[src/rtl/quad_encoder_pkg.sv]
// Shared encoder definitions: quadrature state codes, direction values, transition classifier.
// Latency: none (constants and a pure function).
// Backpressure: not applicable.
package quad_encoder_pkg;

  // Quadrature states written as {A,B}
  localparam logic [1:0] Q00 = 2'b00;
  localparam logic [1:0] Q01 = 2'b01;
  localparam logic [1:0] Q11 = 2'b11;
  localparam logic [1:0] Q10 = 2'b10;

  localparam logic DIR_UP   = 1'b1;
  localparam logic DIR_DOWN = 1'b0;

  typedef enum logic [1:0] {
    TR_NONE    = 2'd0,
    TR_INC     = 2'd1,
    TR_DEC     = 2'd2,
    TR_ILLEGAL = 2'd3
  } trans_t;

  // Classify a move between two filtered {A,B} samples.
  // A leads B when counting up: 00 -> 10 -> 11 -> 01 -> 00.
  function automatic trans_t classify_step(input logic [1:0] prev, input logic [1:0] curr);
    trans_t t;
    t = TR_NONE;
    if (prev != curr) begin
      if ((prev[1] != curr[1]) && (prev[0] != curr[0])) begin
        t = TR_ILLEGAL;
      end else begin
        case (prev)
          Q00:     t = (curr == Q10) ? TR_INC : TR_DEC;
          Q10:     t = (curr == Q11) ? TR_INC : TR_DEC;
          Q11:     t = (curr == Q01) ? TR_INC : TR_DEC;
          Q01:     t = (curr == Q00) ? TR_INC : TR_DEC;
          default: t = TR_NONE;
        endcase
      end
    end
    return t;
  endfunction

endpackage

[src/rtl/quad_encoder_counter_debounce.sv]
// One-channel pin debouncer: filtered follows raw once raw has differed for DEBOUNCE_CYCLES edges.
// Latency: DEBOUNCE_CYCLES edges from a held raw change to filtered.
// Backpressure: none; raw is sampled every cycle.
module quad_debounce #(
  parameter int DEBOUNCE_CYCLES = 4,
  parameter int DB_W            = 8
) (
  input  logic clk,
  input  logic rst,
  input  logic raw,
  output logic filtered
);

  // Count of the last edge before filtered flips; a counter reaching this
  // value on the next increment would equal DEBOUNCE_CYCLES.
  localparam logic [DB_W-1:0] DB_LAST = DB_W'(DEBOUNCE_CYCLES - 1);

  logic [DB_W-1:0] cnt;

  // Run-length counter of consecutive disagreeing samples; any agreeing sample restarts it.
  always_ff @(posedge clk) begin
    if (rst) begin
      cnt      <= '0;
      filtered <= raw;
    end else if (raw == filtered) begin
      cnt <= '0;
    end else if (cnt == DB_LAST) begin
      filtered <= raw;
      cnt      <= '0;
    end else begin
      cnt <= cnt + DB_W'(1);
    end
  end

endmodule

[src/rtl/quad_encoder_counter.sv]
// Quadrature encoder front end: debounce A/B, x4 decode, wrapping count, dir, step strobe, sticky err.
// Latency: DEBOUNCE_CYCLES+1 edges from a held raw pin change to count/step update.
// Backpressure: none; every decoded step is counted unless clear/load claims the same edge.
module quad_encoder_counter
  import quad_encoder_pkg::*;
#(
  parameter int CNT_W           = 8,
  parameter int DEBOUNCE_CYCLES = 4,
  parameter int DB_W            = 8
) (
  input  logic             clk,
  input  logic             rst,
  input  logic             enc_a,
  input  logic             enc_b,
  input  logic             clear,
  input  logic             load,
  input  logic [CNT_W-1:0] load_val,
  output logic [CNT_W-1:0] count,
  output logic             dir,
  output logic             step,
  output logic             err
);

  logic       filt_a;
  logic       filt_b;
  logic [1:0] prev;
  logic [1:0] curr;
  trans_t     trans;

  quad_debounce #(
    .DEBOUNCE_CYCLES(DEBOUNCE_CYCLES),
    .DB_W           (DB_W)
  ) u_db_a (
    .clk     (clk),
    .rst     (rst),
    .raw     (enc_a),
    .filtered(filt_a)
  );

  quad_debounce #(
    .DEBOUNCE_CYCLES(DEBOUNCE_CYCLES),
    .DB_W           (DB_W)
  ) u_db_b (
    .clk     (clk),
    .rst     (rst),
    .raw     (enc_b),
    .filtered(filt_b)
  );

  // Classify the move between last cycle's filtered state and the current one.
  always_comb begin
    curr  = {filt_a, filt_b};
    trans = classify_step(prev, curr);
  end

  // Count/dir/err/step registers. prev tracks filtered every cycle, including
  // during clear/load, so a transition claimed by clear/load is consumed rather
  // than replayed on the following edge.
  always_ff @(posedge clk) begin
    if (rst) begin
      count <= '0;
      dir   <= DIR_DOWN;
      step  <= 1'b0;
      err   <= 1'b0;
      // Seed from the live pins so the first edge after reset is never a transition.
      prev  <= {enc_a, enc_b};
    end else begin
      prev <= curr;
      step <= 1'b0;
      if (clear) begin
        count <= '0;
        dir   <= DIR_DOWN;
        err   <= 1'b0;
      end else if (load) begin
        count <= load_val;
      end else begin
        case (trans)
          TR_INC: begin
            count <= count + CNT_W'(1);
            dir   <= DIR_UP;
            step  <= 1'b1;
          end
          TR_DEC: begin
            count <= count - CNT_W'(1);
            dir   <= DIR_DOWN;
            step  <= 1'b1;
          end
          TR_ILLEGAL: begin
            err <= 1'b1;
          end
          default: begin
          end
        endcase
      end
    end
  end

endmodule

[config.mk]
export PLATFORM = ihp-sg13g2
export DESIGN_NAME = quad_encoder_counter
export DESIGN_NICKNAME = d
export VERILOG_FILES = /design/src/rtl/quad_encoder_pkg.sv /design/src/rtl/quad_encoder_counter_debounce.sv /design/src/rtl/quad_encoder_counter.sv
export SDC_FILE = /design/constraint.sdc
export NUM_CORES = 1
export LEC_CHECK = 0
export BUFFER_PORTS_ARGS = -buffer_cell sg13g2_buf_2
export CORE_UTILIZATION = 40
export DETAILED_ROUTE_END_ITERATION = 10
export REMOVE_ABC_BUFFERS = 1
export SYNTH_ARGS = -nofsm -noshare
export SYNTH_HDL_FRONTEND = slang
export SYNTH_SLANG_ARGS = --single-unit
[constraint.sdc]
create_clock -name clk -period 1.05 [get_ports clk]
set_clock_uncertainty 0.05 [all_clocks]
set_input_delay 0.21 -clock clk [delete_from_list [all_inputs] [get_ports clk]]
set_output_delay 0.21 -clock clk [all_outputs]
set_load 0.01 [all_outputs]
Word level (Yosys, flattened, before mapping)

Index checks and enable logic that the tools add are counted.

Memories kept: 0
Output and inout bits: 11
Bits in registers: 31
Latch bits: 0
Input bits: 14
Word-level logic and storage cells: 66
ROM bits: 0
RAM bits: 0

Multiply operators: 0
$lt $le $gt $ge: 0
Reductions and logical operators: 16
Mux-type cells: 18
Bitwise logic cells: 1
Equal/unequal tests: 18
Shift-type cells: 0
Divide/modulo/power cells: 0
Add/sub/neg operators: 4

Operator list:

| kind                | number |
|---|---|
| $add 8x1->8 const B | 3 |
| $eq 8x2->1 const B  | 2 |
| $pmux 8 s2          | 1 |
| $mux 2              | 7 |
| $eq 2x2->1 const B  | 6 |
| $reduce_or 3->1     | 3 |
| $mux 8              | 1 |
| $pmux 2 s4          | 1 |
| $reduce_and 2->1    | 4 |
| $sub 8x1->8 const B | 1 |
| $mux 1              | 7 |
| $eq 2x1->1 const B  | 3 |
| $reduce_bool 2->1   | 3 |
| $logic_not 2->1     | 2 |
| $ne 2x2->1 const B  | 2 |
| $reduce_or 2->1     | 2 |
| $reduce_bool 3->1   | 1 |
| $eq 1x1->1          | 2 |
| $ne 1x1->1          | 2 |
| $ne 2x2->1          | 1 |
| $pmux 1 s2          | 1 |
| $logic_and 1x1->1   | 1 |
| $not 1->1           | 1 |

Longest topological paths before layout

Gate-level depths: netlist (run 1).

Depth in word-level cells: 8
Gate-level depth with buffers: 7
Depth with buffers taken out: 5

Cells and area by module

From an unflattened synthesis (run 1), not the netlist that was laid out.

Cells, all modules: 179
Area total of the unflattened synthesis: 3225.9 µm²

By module, submodules not included:

| module               | times used | area an instance (µm²) | cells each | sequential area each (µm²) |
|---|---|---|---|---|
| quad_encoder_counter | 1          | 1621.9                 | 103        | 636.9 |
| quad_debounce        | 2          | 802.0                  | 38         | 440.9 |

Worst setup path after synthesis (run 1)

Ideal clock, no wire load.

Path type: reg-to-reg
Start point: reg u_db_a.filtered
End point: reg count[7]
Data arrival time: 0.987 ns
Buffers on the path: 1
Slack: -0.112 ns
Setup time: 0.125 ns
Cell stages (with the launch flop): 7
Required time: 0.875 ns
Clock period less this slack: 1.162 ns
Cells stage by stage: dfrbpq_1 > xnor2_1 > and2_1 > buf_8 > mux2_1 > mux2_1 > nor3_2

Word-level cells in the longest chain between the ends: 8
Elaborated cells between the ends (all ways): 19
Classes of those cells: 7 x eq/ne; 9 x mux; 3 x reduce/logical

RTL lines:

| what                                            | line                                | source |
|---|---|---|
| from (decl)                                     | quad_encoder_counter_debounce.sv:11 | `output logic filtered` |
| from (signal assigned)                          | quad_encoder_counter_debounce.sv:24 | `filtered <= raw;` |
| from (signal assigned)                          | quad_encoder_counter_debounce.sv:28 | `filtered <= raw;` |
| $eq 2x1->1, or another cell as far along        | quad_encoder_pkg.sv:34              | `Q11: t = (curr == Q01) ? TR_INC : TR_DEC;` |
| $mux 2, on equally long branches                | -                                   |  |
| $pmux 2 s4                                      | quad_encoder_pkg.sv:31              | `case (prev)` |
| $mux 2                                          | quad_encoder_pkg.sv:28              | `if ((prev[1] != curr[1]) && (prev[0] != curr[0])) begin` |
| $mux 2 *                                        | quad_encoder_pkg.sv:27              | `if (prev != curr) begin` |
| $eq 2x2->1 / $eq 2x1->1 (equally long branches) | quad_encoder_counter.sv:77          | `case (trans)` |
| $pmux 8 s2                                      | quad_encoder_counter.sv:77          |  |
| $mux 8                                          | quad_encoder_counter.sv:74          | `end else if (load) begin` |
| to (signal assigned)                            | quad_encoder_counter.sv:75          | `count <= load_val;` |
| to (signal assigned)                            | quad_encoder_counter.sv:79          | `count <= count + CNT_W'(1);` |
| to (signal assigned)                            | quad_encoder_counter.sv:84          | `count <= count - CNT_W'(1);` |
| to (decl)                                       | quad_encoder_counter.sv:18          | `output logic [CNT_W-1:0] count,` |

Mark *: on every way between the ends. The rest lies on a longest branch, timed or not.
A chain may end at the register's enable or synchronous reset.

Final worst setup path (run 1)

Start point: reg u_db_b.filtered
End point: reg count[7]

Word-level cells in the longest chain between the ends: 8
Elaborated cells between the ends (all ways): 19
Classes of those cells: 7 x eq/ne; 9 x mux; 3 x reduce/logical

RTL lines:

| what                                            | line |
|---|---|
| from (decl)                                     | quad_encoder_counter_debounce.sv:11 |
| from (signal assigned)                          | quad_encoder_counter_debounce.sv:24 |
| from (signal assigned)                          | quad_encoder_counter_debounce.sv:28 |
| $eq 2x1->1, or another cell as far along        | quad_encoder_pkg.sv:34 |
| $mux 2, on equally long branches                | - |
| $pmux 2 s4                                      | quad_encoder_pkg.sv:31 |
| $mux 2                                          | quad_encoder_pkg.sv:28 |
| $mux 2 *                                        | quad_encoder_pkg.sv:27 |
| $eq 2x2->1 / $eq 2x1->1 (equally long branches) | quad_encoder_counter.sv:77 |
| $pmux 8 s2                                      | quad_encoder_counter.sv:77 |
| $mux 8                                          | quad_encoder_counter.sv:74 |

Marked as above.

==> metrics.csv, run 1 <==
stage,metric,value,unit
run_status,status,"complete, but fails checks",
run_status,violations,negative setup slack,
placement,dp.cells,270,
detailed_routing,wl_metal3,2.20,mm
floorplan,coreArea,7720,um2
placement,placed_cell_area,3800,um2
floorplan,dieArea,15400,um2
job,max-cap-violations,0,
worst_setup_path,reg2reg_to,count[7]$_SDFFE_PP0P_,
power_and_ir_drop,leakage,0.245,uW
cells_and_area,drive_above_1_share,0.228,
cells_and_area,antenna_cells,0,
worst_setup_path,r2r_cells,5,
synthesis,syn_area,3180,um2
detailed_routing,dr_total_vias,1441,
detailed_routing,wire_per_inst,18.2,um
clocking,clkLatencyLatePin,230,ps
cells_and_area,layout.cells.non_filler,285,
power_and_ir_drop,p_clk_frac,0.212,
floorplan,num_io_pins,25,
detailed_routing,first_pass_iters,4,
clocking,cts_tree,done,
timing,timing.fmax,0.926,GHz
worst_setup_path,worstPathMaxFanout,5,
clocking,clockBufferDepth,2,
worst_setup_path,worst_ep_required_time,1100,ps
timing,rsz0062_at_grt,yes,
timing,period_needed,1080,ps
grt,grt_antenna_before_repair,0,
worst_hold_path,hold_start,load_val[0],
clocking,cts_buffers,9,
power_and_ir_drop,swShare,0.198,
cells_and_area,final_cell_area,4060,um2
grt,grt_max_degree,9,
synthesis,synthCells,187,
worst_setup_path,cp-start-kind,register,
worst_hold_path,worstHoldEndpoint,count[0]$_SDFFE_PP0P_,
grt,grt_pass1_wl,8.67,mm
worst_hold_path,whs_path_depth,3,
worst_setup_path,crit_type,reg2reg,
synthesis,yosys.area.top_type,dfrbpq_1,
detailed_routing,viasPerCell,5.06,
cells_and_area,nFillCells,460,
clocking,cts_hold_buf,0,
synthesis,yosysWarnings,1,
power_and_ir_drop,powerDensity,686,nW/um2
synthesis,ys_seq_area_frac,0.477,
placement,place_congestion,0.468,
placement,dpl.hpwl,3.89,mm
floorplan,die_y,124,um
worst_setup_path,cp_common_cell,mux2_1,
power_and_ir_drop,seq_power_share,0.613,
timing,worst_pin_slew,183,ps
clocking,htreeDepth,3,
timing,slew_viol_final,0,
detailed_routing,metal4_length,69,um
detailed_routing,drc_errors,0,
power_and_ir_drop,power_switching,551,uW
worst_setup_path,max_stage_delay,210,ps
timing,layout_setup_ws,-30.2,ps
cells_and_area,finalNetCount,300,
synthesis,syn_area_per_cell,17.0,um2
power_and_ir_drop,combPwrFrac,0.175,
detailed_routing,metal2Wirelength,2.92,mm
worst_setup_path,crit_path_end_kind,register,
cells_and_area,layout.cells.most_common,buf_2,
worst_setup_path,r2r-start,u_db_b.filtered$_DFFE_PP_,
detailed_routing,drt_iter0_markers,62,
power_and_ir_drop,ir_drop,7330,uV
clocking,clk_pin_slew,40,ps
timing,hold_viol,0,
detailed_routing,drt-total-wl,5.19,mm
synthesis,synthTopCellsByArea,"dfrbpq_1 48%, xnor2_1 6.8%, nor2_1 5.9%",
worst_hold_path,holdCritPathClass,in2reg,
worst_setup_path,rrSetupSlack,-30,ps
synthesis,yosysTopAreaCellShare,0.477,
timing,setup_viol,3,
timing,relSlewSlack,0.927,
grt,gr-total-overflow,0,
power_and_ir_drop,p_int,2230,uW
synthesis,synth_cell_type_count,27,
worst_setup_path,cp.arrival,1130,ps
detailed_routing,routed.top_layer,Metal4,
clocking,cts.sinks,31,
detailed_routing,ant_nets,0,
worst_setup_path,cp_slowest_cell,dfrbpq_2,
clocking,cts_root_buffer,buf_4,
cells_and_area,final_cell_mix,"35 x buf_2, 31 x tiehi, 30 x buf_1",
synthesis,ys_seq_elements,31,
grt,track_usage,0.0512,
worst_setup_path,crit_chain,xor2_1 > and2_2 > mux2_1 > mux2_1 > nor3_2,
cells_and_area,areaGrowthSynthToFinish,27.4,%
floorplan,num_rows,23,
placement,portBuffers,24,
grt,grt_pass1_vias,1540,
floorplan,tapCellCount,0,
timing,min_period_over_period,1.03,
timing,drv_fanout,0,
floorplan,initial_core_util,0.412,
floorplan,die_w,124,um
stage by stage:
step           hold WS (ps)   util  setup TNS [ps]  power [uW]  setup slack, ps
3_3_place_gp            237  0.493           -48.5        2150            -27.1
5_1_grt                98.2  0.525            -572        2920             -101
6_report                122  0.525           -56.0        2780            -30.2
3_5_place_dp            237  0.493            -364        2160            -92.9
2_1_floorplan           217      -            -801        1970             -136
4_1_cts                 104  0.518           -17.5        2780            -11.7
how the worst max path moves through the flow:
stage / slack (ps) / startpoint / end
after floorplan: -140 / u_db_b.filtered$_DFFE_PP_ / count[0]$_SDFFE_PP0P_
after global placement: -30 / u_db_b.filtered$_DFFE_PP_ / count[1]$_SDFFE_PP0P_
after detailed placement: -90 / u_db_b.filtered$_DFFE_PP_ / count[1]$_SDFFE_PP0P_
after CTS: -10 / u_db_b.filtered$_DFFE_PP_ / count[1]$_SDFFE_PP0P_
after global routing: -100 / u_db_b.filtered$_DFFE_PP_ / count[7]$_SDFFE_PP0P_
final: -30 / u_db_b.filtered$_DFFE_PP_ / count[7]$_SDFFE_PP0P_
area by class of cell:
| type | count | area (um2) | area share |
|---|---|---|---|
| multi-input combinational | 140 | 1570 | 0.387 |
| inverter | 7 | 38.1 | 0.00940 |
| timing repair buffer | 66 | 559 | 0.138 |
| sequential | 31 | 1530 | 0.377 |
| tie | 31 | 225 | 0.0555 |
| clock inverter | 1 | 5.44 | 0.00134 |
| clock buffer | 9 | 131 | 0.0322 |
cells by family after synthesis:
kind of cell	after synthesis	share of synthesized area
AO/OA/AOI/OAI	13	0.0399
other	1	0.00228
XOR/XNOR	24	0.109
AND/OR/NAND/NOR	93	0.265
multiplexers	10	0.0587
buffers and inverters	15	0.0479
flip-flops	31	0.477
registers in the layout, indices dropped and copies added (netlist names):
signal / cells
u_db_b.cnt: 8
u_db_a.cnt: 8
u_db_b.filtered: 1
count: 8
u_db_a.filtered: 1
dir: 1
step: 1
prev: 2
err: 1
routing by layer:
layer   vias up  track usage
Metal5        -            0
Metal1      834            -
Metal4        0            0
Metal2      591        0.136
Metal3       16       0.0762
synth_stat cells:
cell type / n
nor2_1: 26
and2_1: 7
buf_8: 3
or4_1: 2
nand2b_1: 4
dfrbpq_1: 31
nand3b_1: 1
nand2_1: 10
buf_4: 1
mux2_2: 3
nand4_1: 11
and3_1: 2
nand3_1: 12
tiehi: 1
a22oi_1: 5
o21ai_1: 3
nor3_2: 1
buf_1: 4
or2_1: 2
nor4_1: 8
a21oi_1: 5
xnor2_1: 15
mux2_1: 7
nor3_1: 5
nor2b_1: 2
xor2_1: 9
inv_1: 7
repair_timing:
item | in CTS | in global routing
pin swaps | 5 | 7
gates resized for setup | 9 | 10
setup endpoints to repair | 8 | 14
setup buffers | 2 | 3
critical path: cells and delay by family, from the launching register on:
family | cells | cell delay, ps
simple gates | 2 | 260
flops | 1 | 210
mux | 2 | 310
xor+xnor | 1 | 140
power by group through the flow:
stage | sequential (uW) | combinational (uW) | clock (uW)
finish | 1710 | 487 | 589
global placement | 1710 | 436 | 0
global route | 1710 | 544 | 663
CTS | 1700 | 468 | 613
floorplan | 1730 | 244 | 0
detailed placement | 1720 | 441 | 0
(Power assumes the default switching activity.)
==> run 2, diff against run 1 <==
--- a/config.mk
+++ b/config.mk
@@ -8,6 +8,7 @@
 export BUFFER_PORTS_ARGS = -buffer_cell sg13g2_buf_2
 export CORE_UTILIZATION = 40
 export DETAILED_ROUTE_END_ITERATION = 10
+export PLACE_DENSITY = 0.67
 export REMOVE_ABC_BUFFERS = 1
 export SYNTH_ARGS = -nofsm -noshare
 export SYNTH_HDL_FRONTEND = slang
==> metrics.csv, run 2 (synthesis gave the netlist of run 1 again) <==
stage,metric,value,unit
run_status,status,"complete, but fails checks",
run_status,violations,negative setup slack,
clocking,clockBufferDepth,2,
timing,hold-worst-slack,131,ps
grt,grt_max_degree,9,
worst_setup_path,crit_type,reg2reg,
placement,place_congestion,0.474,
power_and_ir_drop,powerDensity,681,nW/um2
worst_setup_path,crit_path_end_kind,register,
grt,grt_pass1_wl,8.63,mm
cells_and_area,layout.cells.most_common,buf_2,
clocking,cts_root_buffer,buf_4,
grt,grt_pass1_vias,1524,
clocking,cts_tree,done,
worst_setup_path,cp_slowest_cell,dfrbpq_2,
cells_and_area,areaGrowthSynthToFinish,28.8,%
floorplan,tapCellCount,0,
worst_setup_path,worstPathMaxFanout,7,
worst_setup_path,crit_chain,xnor2_1 > xnor2_1 > buf_2 > nor3_2 > mux2_1 > nor3_2,
timing,period_needed,1050,ps
worst_setup_path,max_stage_delay,200,ps
clocking,cts_buffers,9,
clocking,clk_pin_slew,40,ps
cells_and_area,register_area,1530,um2
detailed_routing,ant_nets,0,
cells_and_area,drive_above_1_share,0.235,
clocking,cts.sinks,31,
job,max-cap-violations,0,
detailed_routing,dr_total_vias,1485,
clocking,cts_hold_buf,0,
power_and_ir_drop,ir_drop,8870,uV
detailed_routing,viasPerCell,5.14,
floorplan,num_io_pins,25,
floorplan,num_rows,23,
clocking,clkLatencyLatePin,220,ps
worst_setup_path,cp.arrival,1100,ps
worst_setup_path,worst_ep_required_time,1100,ps
cells_and_area,final_cell_mix,"37 x buf_2, 32 x buf_1, 31 x tiehi",
timing,slew_viol_final,0,
cells_and_area,reg.largest.list,"count (8), u_db_a.cnt (8), u_db_b.cnt (8)",
detailed_routing,drt-total-wl,5.24,mm
timing,worst_pin_slew,307,ps
clocking,htreeDepth,3,
cells_and_area,antenna_cells,0,
floorplan,initial_core_util,0.412,
grt,track_usage,0.0512,
timing,min_period_over_period,1.00,
cells_and_area,finalNetCount,304,
detailed_routing,drt_iter0_markers,77,
timing,timing.fmax,0.949,GHz
timing,relSlewSlack,0.877,
timing,hold_viol,0,
placement,portBuffers,24,
timing,drv_fanout,0,
floorplan,coreArea,7720,um2
floorplan,die_y,124,um
worst_hold_path,whs_path_depth,3,
worst_hold_path,holdCritPathClass,in2reg,
power_and_ir_drop,report.power.total,2790,uW
grt,gr-total-overflow,0,
timing,setup_viol,1,
floorplan,die_w,124,um
cells_and_area,nFillCells,460,
cells_and_area,multi_input_area,1590,um2
worst_setup_path,cp-start-kind,register,
floorplan,dieArea,15400,um2
worst_setup_path,r2r_cells,6,
detailed_routing,drc_errors,0,
placement,dpl.hpwl,4.03,mm
power_and_ir_drop,leakage,0.239,uW
detailed_routing,first_pass_iters,4,
grt,grt_antenna_before_repair,0,
timing,rsz0062_at_grt,yes,
detailed_routing,wire_per_inst,18.1,um
timing,layout_setup_ws,-3.86,ps
## run 2: area by class of cell
cell class              count  share of cell area
clock buffers               9              0.0319
clock inverters             1             0.00133
inverters                   7             0.00929
multi-input cells         140               0.388
flip-flops and latches     31               0.372
tie cells                  31              0.0549
repair buffers             70               0.142
## run 2: final timing paths
path                             startpoint                        to  slack [ps]
setup / recovery  u_db_a.filtered$_DFFE_PP_     count[7]$_SDFFE_PP0P_          -4
hold / removal                  load_val[0]     count[0]$_SDFFE_PP0P_         130
setup reg to reg  u_db_a.filtered$_DFFE_PP_     count[7]$_SDFFE_PP0P_          -4
hold reg to reg    u_db_b.cnt[0]$_SDFF_PP0_  u_db_b.cnt[0]$_SDFF_PP0_         240
## run 2: critical path, delay by kind of cell, from the launching register on
| family | cells | cell delay, ps |
|---|---|---|
| xor gates and xnor gates | 2 | 280 |
| DFF | 1 | 200 |
| buffers and inverters | 1 | 160 |
| muxes | 1 | 120 |
| and+or+nand+nor | 2 | 100 |
## run 2: per-stage QoR
| step | TNS (ps) | area (um2) | std cells | worst slack [ps] | util |
|---|---|---|---|---|---|
| CTS | -5.20 | 4050 | 289 | -5.20 | 0.524 |
| global placement | -127 | 3810 | 272 | -32.8 | 0.493 |
| detailed placement | -258 | 3810 | 272 | -48.9 | 0.493 |
| global route | -543 | 4100 | 289 | -74.1 | 0.531 |
| finish | -3.86 | 4100 | 289 | -3.86 | 0.531 |
| floorplan | -801 | 3290 | 209 | -136 | - |
## run 2: where the power goes
part,internal (uW),switching (uW)
Combinational,249,252
Clock,315,274
Sequential,1670,29.9
## run 2: repair_timing
item | in CTS | in global routing
setup buffers | 7 | 1
resized for setup | 10 | 12
setup endpoints to repair | 8 | 16
pin swaps | 7 | 9
## run 2: metal layers
| layer | routed length, um | part of all wire | global-route usage | vias to the layer above |
|---|---|---|---|---|
| Metal4 | 176 | 0.034 | 0.00213 | 0 |
| Metal3 | 2190 | 0.42 | 0.0753 | 23 |
| Metal5 | 0 | 0 | 0 | - |
| Metal2 | 2870 | 0.55 | 0.135 | 619 |
| Metal1 | - | - | - | 843 |
==> run 3, diff against run 2 <==
--- a/config.mk
+++ b/config.mk
@@ -10,6 +10,7 @@
 export DETAILED_ROUTE_END_ITERATION = 10
 export PLACE_DENSITY = 0.67
 export REMOVE_ABC_BUFFERS = 1
+export SKIP_LAST_GASP = 1
 export SYNTH_ARGS = -nofsm -noshare
 export SYNTH_HDL_FRONTEND = slang
 export SYNTH_SLANG_ARGS = --single-unit
==> metrics.csv, run 3 (synthesis gave the netlist of run 1 again) <==
stage,metric,value,unit
worst_setup_path,rrSetupSlack,-4,ps
clocking,cts.sinks,31,
grt,track_usage,0.0512,
cells_and_area,reg.largest.list,"count (8), u_db_a.cnt (8), u_db_b.cnt (8)",
power_and_ir_drop,powerDensity,681,nW/um2
clocking,clk_pin_slew,40,ps
cells_and_area,final_cell_mix,"37 x buf_2, 32 x buf_1, 31 x tiehi",
power_and_ir_drop,leakage,0.239,uW
worst_setup_path,max_stage_delay,200,ps
detailed_routing,drt-total-wl,5.24,mm
worst_setup_path,crit_chain,xnor2_1 > xnor2_1 > buf_2 > nor3_2 > mux2_1 > nor3_2,
cells_and_area,utilization,0.531,
worst_setup_path,cp-start-kind,register,
grt,grt_antenna_before_repair,0,
clocking,cts_root_buffer,buf_4,
run_status,violations,negative setup slack,
grt,use_metal4,0.00213,
cells_and_area,finalNetCount,304,
timing,period_needed,1050,ps
worst_setup_path,crit_path_end_kind,register,
timing,slew_viol_final,0,
timing,setup_viol,1,
floorplan,initial_core_util,0.412,
worst_setup_path,cp.arrival,1100,ps
worst_setup_path,crit_type,reg2reg,
grt,gr-total-overflow,0,
worst_setup_path,r2r_cells,6,
placement,dp_slack,-48.9,ps
worst_setup_path,path_buf_inv,1,
timing,min_period_over_period,1.00,
timing,layout_setup_ws,-3.74,ps
timing,timing.fmax,0.949,GHz
grt,grt_max_degree,9,
grt,grt.busiest_layer,Metal2,
timing,rsz0062_at_grt,yes,
cells_and_area,layout.cells.most_common,buf_2,
cells_and_area,final_cell_area,4100,um2
worst_setup_path,worst_ep_required_time,1100,ps
worst_setup_path,cp_top_family,XOR/XNOR gates,
timing,worst_pin_slew,303,ps
placement,placed_cell_area,3810,um2
worst_setup_path,reg2reg_to,count[7]$_SDFFE_PP0P_,
grt,grt_pass1_vias,1524,
worst_setup_path,cp_slowest_cell,dfrbpq_2,
grt,use_metal2,0.135,
detailed_routing,drt_iter0_markers,77,
grt,grt_pass1_wl,8.63,mm
timing,hold_viol,0,
detailed_routing,drc_errors,0,
clocking,clkLatencyLatePin,220,ps
clocking,htreeDepth,3,
floorplan,num_rows,23,
run_status,status,"complete, but fails checks",
floorplan,tapCellCount,0,
worst_setup_path,endpoint,count[7]$_SDFFE_PP0P_,
floorplan,die_w,124,um
detailed_routing,first_pass_iters,4,
cells_and_area,antenna_cells,0,
grt,use_metal3,0.0753,
timing,drv_fanout,0,
placement,place_congestion,0.474,
worst_setup_path,r2r-start,u_db_a.filtered$_DFFE_PP_,
floorplan,die_y,124,um
clocking,cts_tree,done,
floorplan,coreArea,7720,um2
timing,relSlewSlack,0.879,
floorplan,num_io_pins,25,
detailed_routing,ant_nets,0,
cells_and_area,drive_above_1_share,0.235,
detailed_routing,viasPerCell,5.13,
power_and_ir_drop,ir_drop,8870,uV
detailed_routing,wire_per_inst,18.1,um
cells_and_area,areaGrowthSynthToFinish,28.8,%
placement,portBuffers,24,
clocking,cts_buffers,9,
floorplan,dieArea,15400,um2
worst_hold_path,holdCritPathClass,in2reg,
worst_setup_path,critPathLaunch,u_db_a.filtered$_DFFE_PP_,
clocking,clockBufferDepth,2,
worst_setup_path,worstPathMaxFanout,7,
job,max-cap-violations,0,
detailed_routing,dr_total_vias,1483,
placement,dpl.hpwl,4.03,mm
worst_setup_path,cp_num_cells,6,
## run 3: repair_timing
| action | in CTS | in global routing |
|---|---|---|
| resized for setup | 10 | 12 |
| hold buffers | 0 | 0 |
| setup buffers | 7 | 1 |
| endpoints found under the setup margin | 8 | 16 |
| pin swaps | 6 | 9 |
## run 3: metal layers
layer   up-vias  wire (um)
Metal5        -          0
Metal3       23       2180
Metal4        0        176
Metal1      843          -
Metal2      617       2880
## run 3: power breakdown
group	internal (uW)	switching (uW)	total (uW)
clock network	315	274	590
logic	249	252	501
registers	1670	29.9	1700
## run 3: layout make-up
cell class / instances / area (um2)
clock buffer: 9 / 131
clock inverter: 1 / 5.44
fill: 460 / 3620
inverter: 7 / 38.1
multi-input combinational: 140 / 1590
sequential: 31 / 1530
tie: 31 / 225
timing repair buffer: 70 / 582
## run 3: worst min-delay path by stage
stage	cells after the start	slack, ps	endpoint	start
final	3	130	count[0]$_SDFFE_PP0P_	load_val[0]
after global routing	3	110	count[0]$_SDFFE_PP0P_	load_val[0]
after CTS	3	110	count[0]$_SDFFE_PP0P_	load_val[0]
after detailed placement	1	230	u_db_b.cnt[0]$_SDFF_PP0_	u_db_b.cnt[0]$_SDFF_PP0_
after global placement	1	230	u_db_b.cnt[0]$_SDFF_PP0_	u_db_b.cnt[0]$_SDFF_PP0_
after floorplan	1	220	u_db_a.cnt[0]$_SDFF_PP0_	u_db_a.cnt[0]$_SDFF_PP0_
## run 3: metrics by stage
stage / hold WS, ps / power [uW] / std cells / TNS (ps)
2_1_floorplan: 217 / 1970 / 209 / -801
3_3_place_gp: 234 / 2150 / 272 / -127
3_5_place_dp: 234 / 2160 / 272 / -258
4_1_cts: 115 / 2800 / 289 / -8.42
5_1_grt: 108 / 2930 / 289 / -543
6_report: 131 / 2790 / 289 / -3.74
## run 3: worst reg2reg max path, delay by kind of cell, from the launching register on
kind / cells / stage delay [ps]
buffers and inverters: 1 / 160
xor gates and xnor gates: 2 / 280
DFF: 1 / 200
muxes: 1 / 120
and+or+nand+nor: 2 / 100
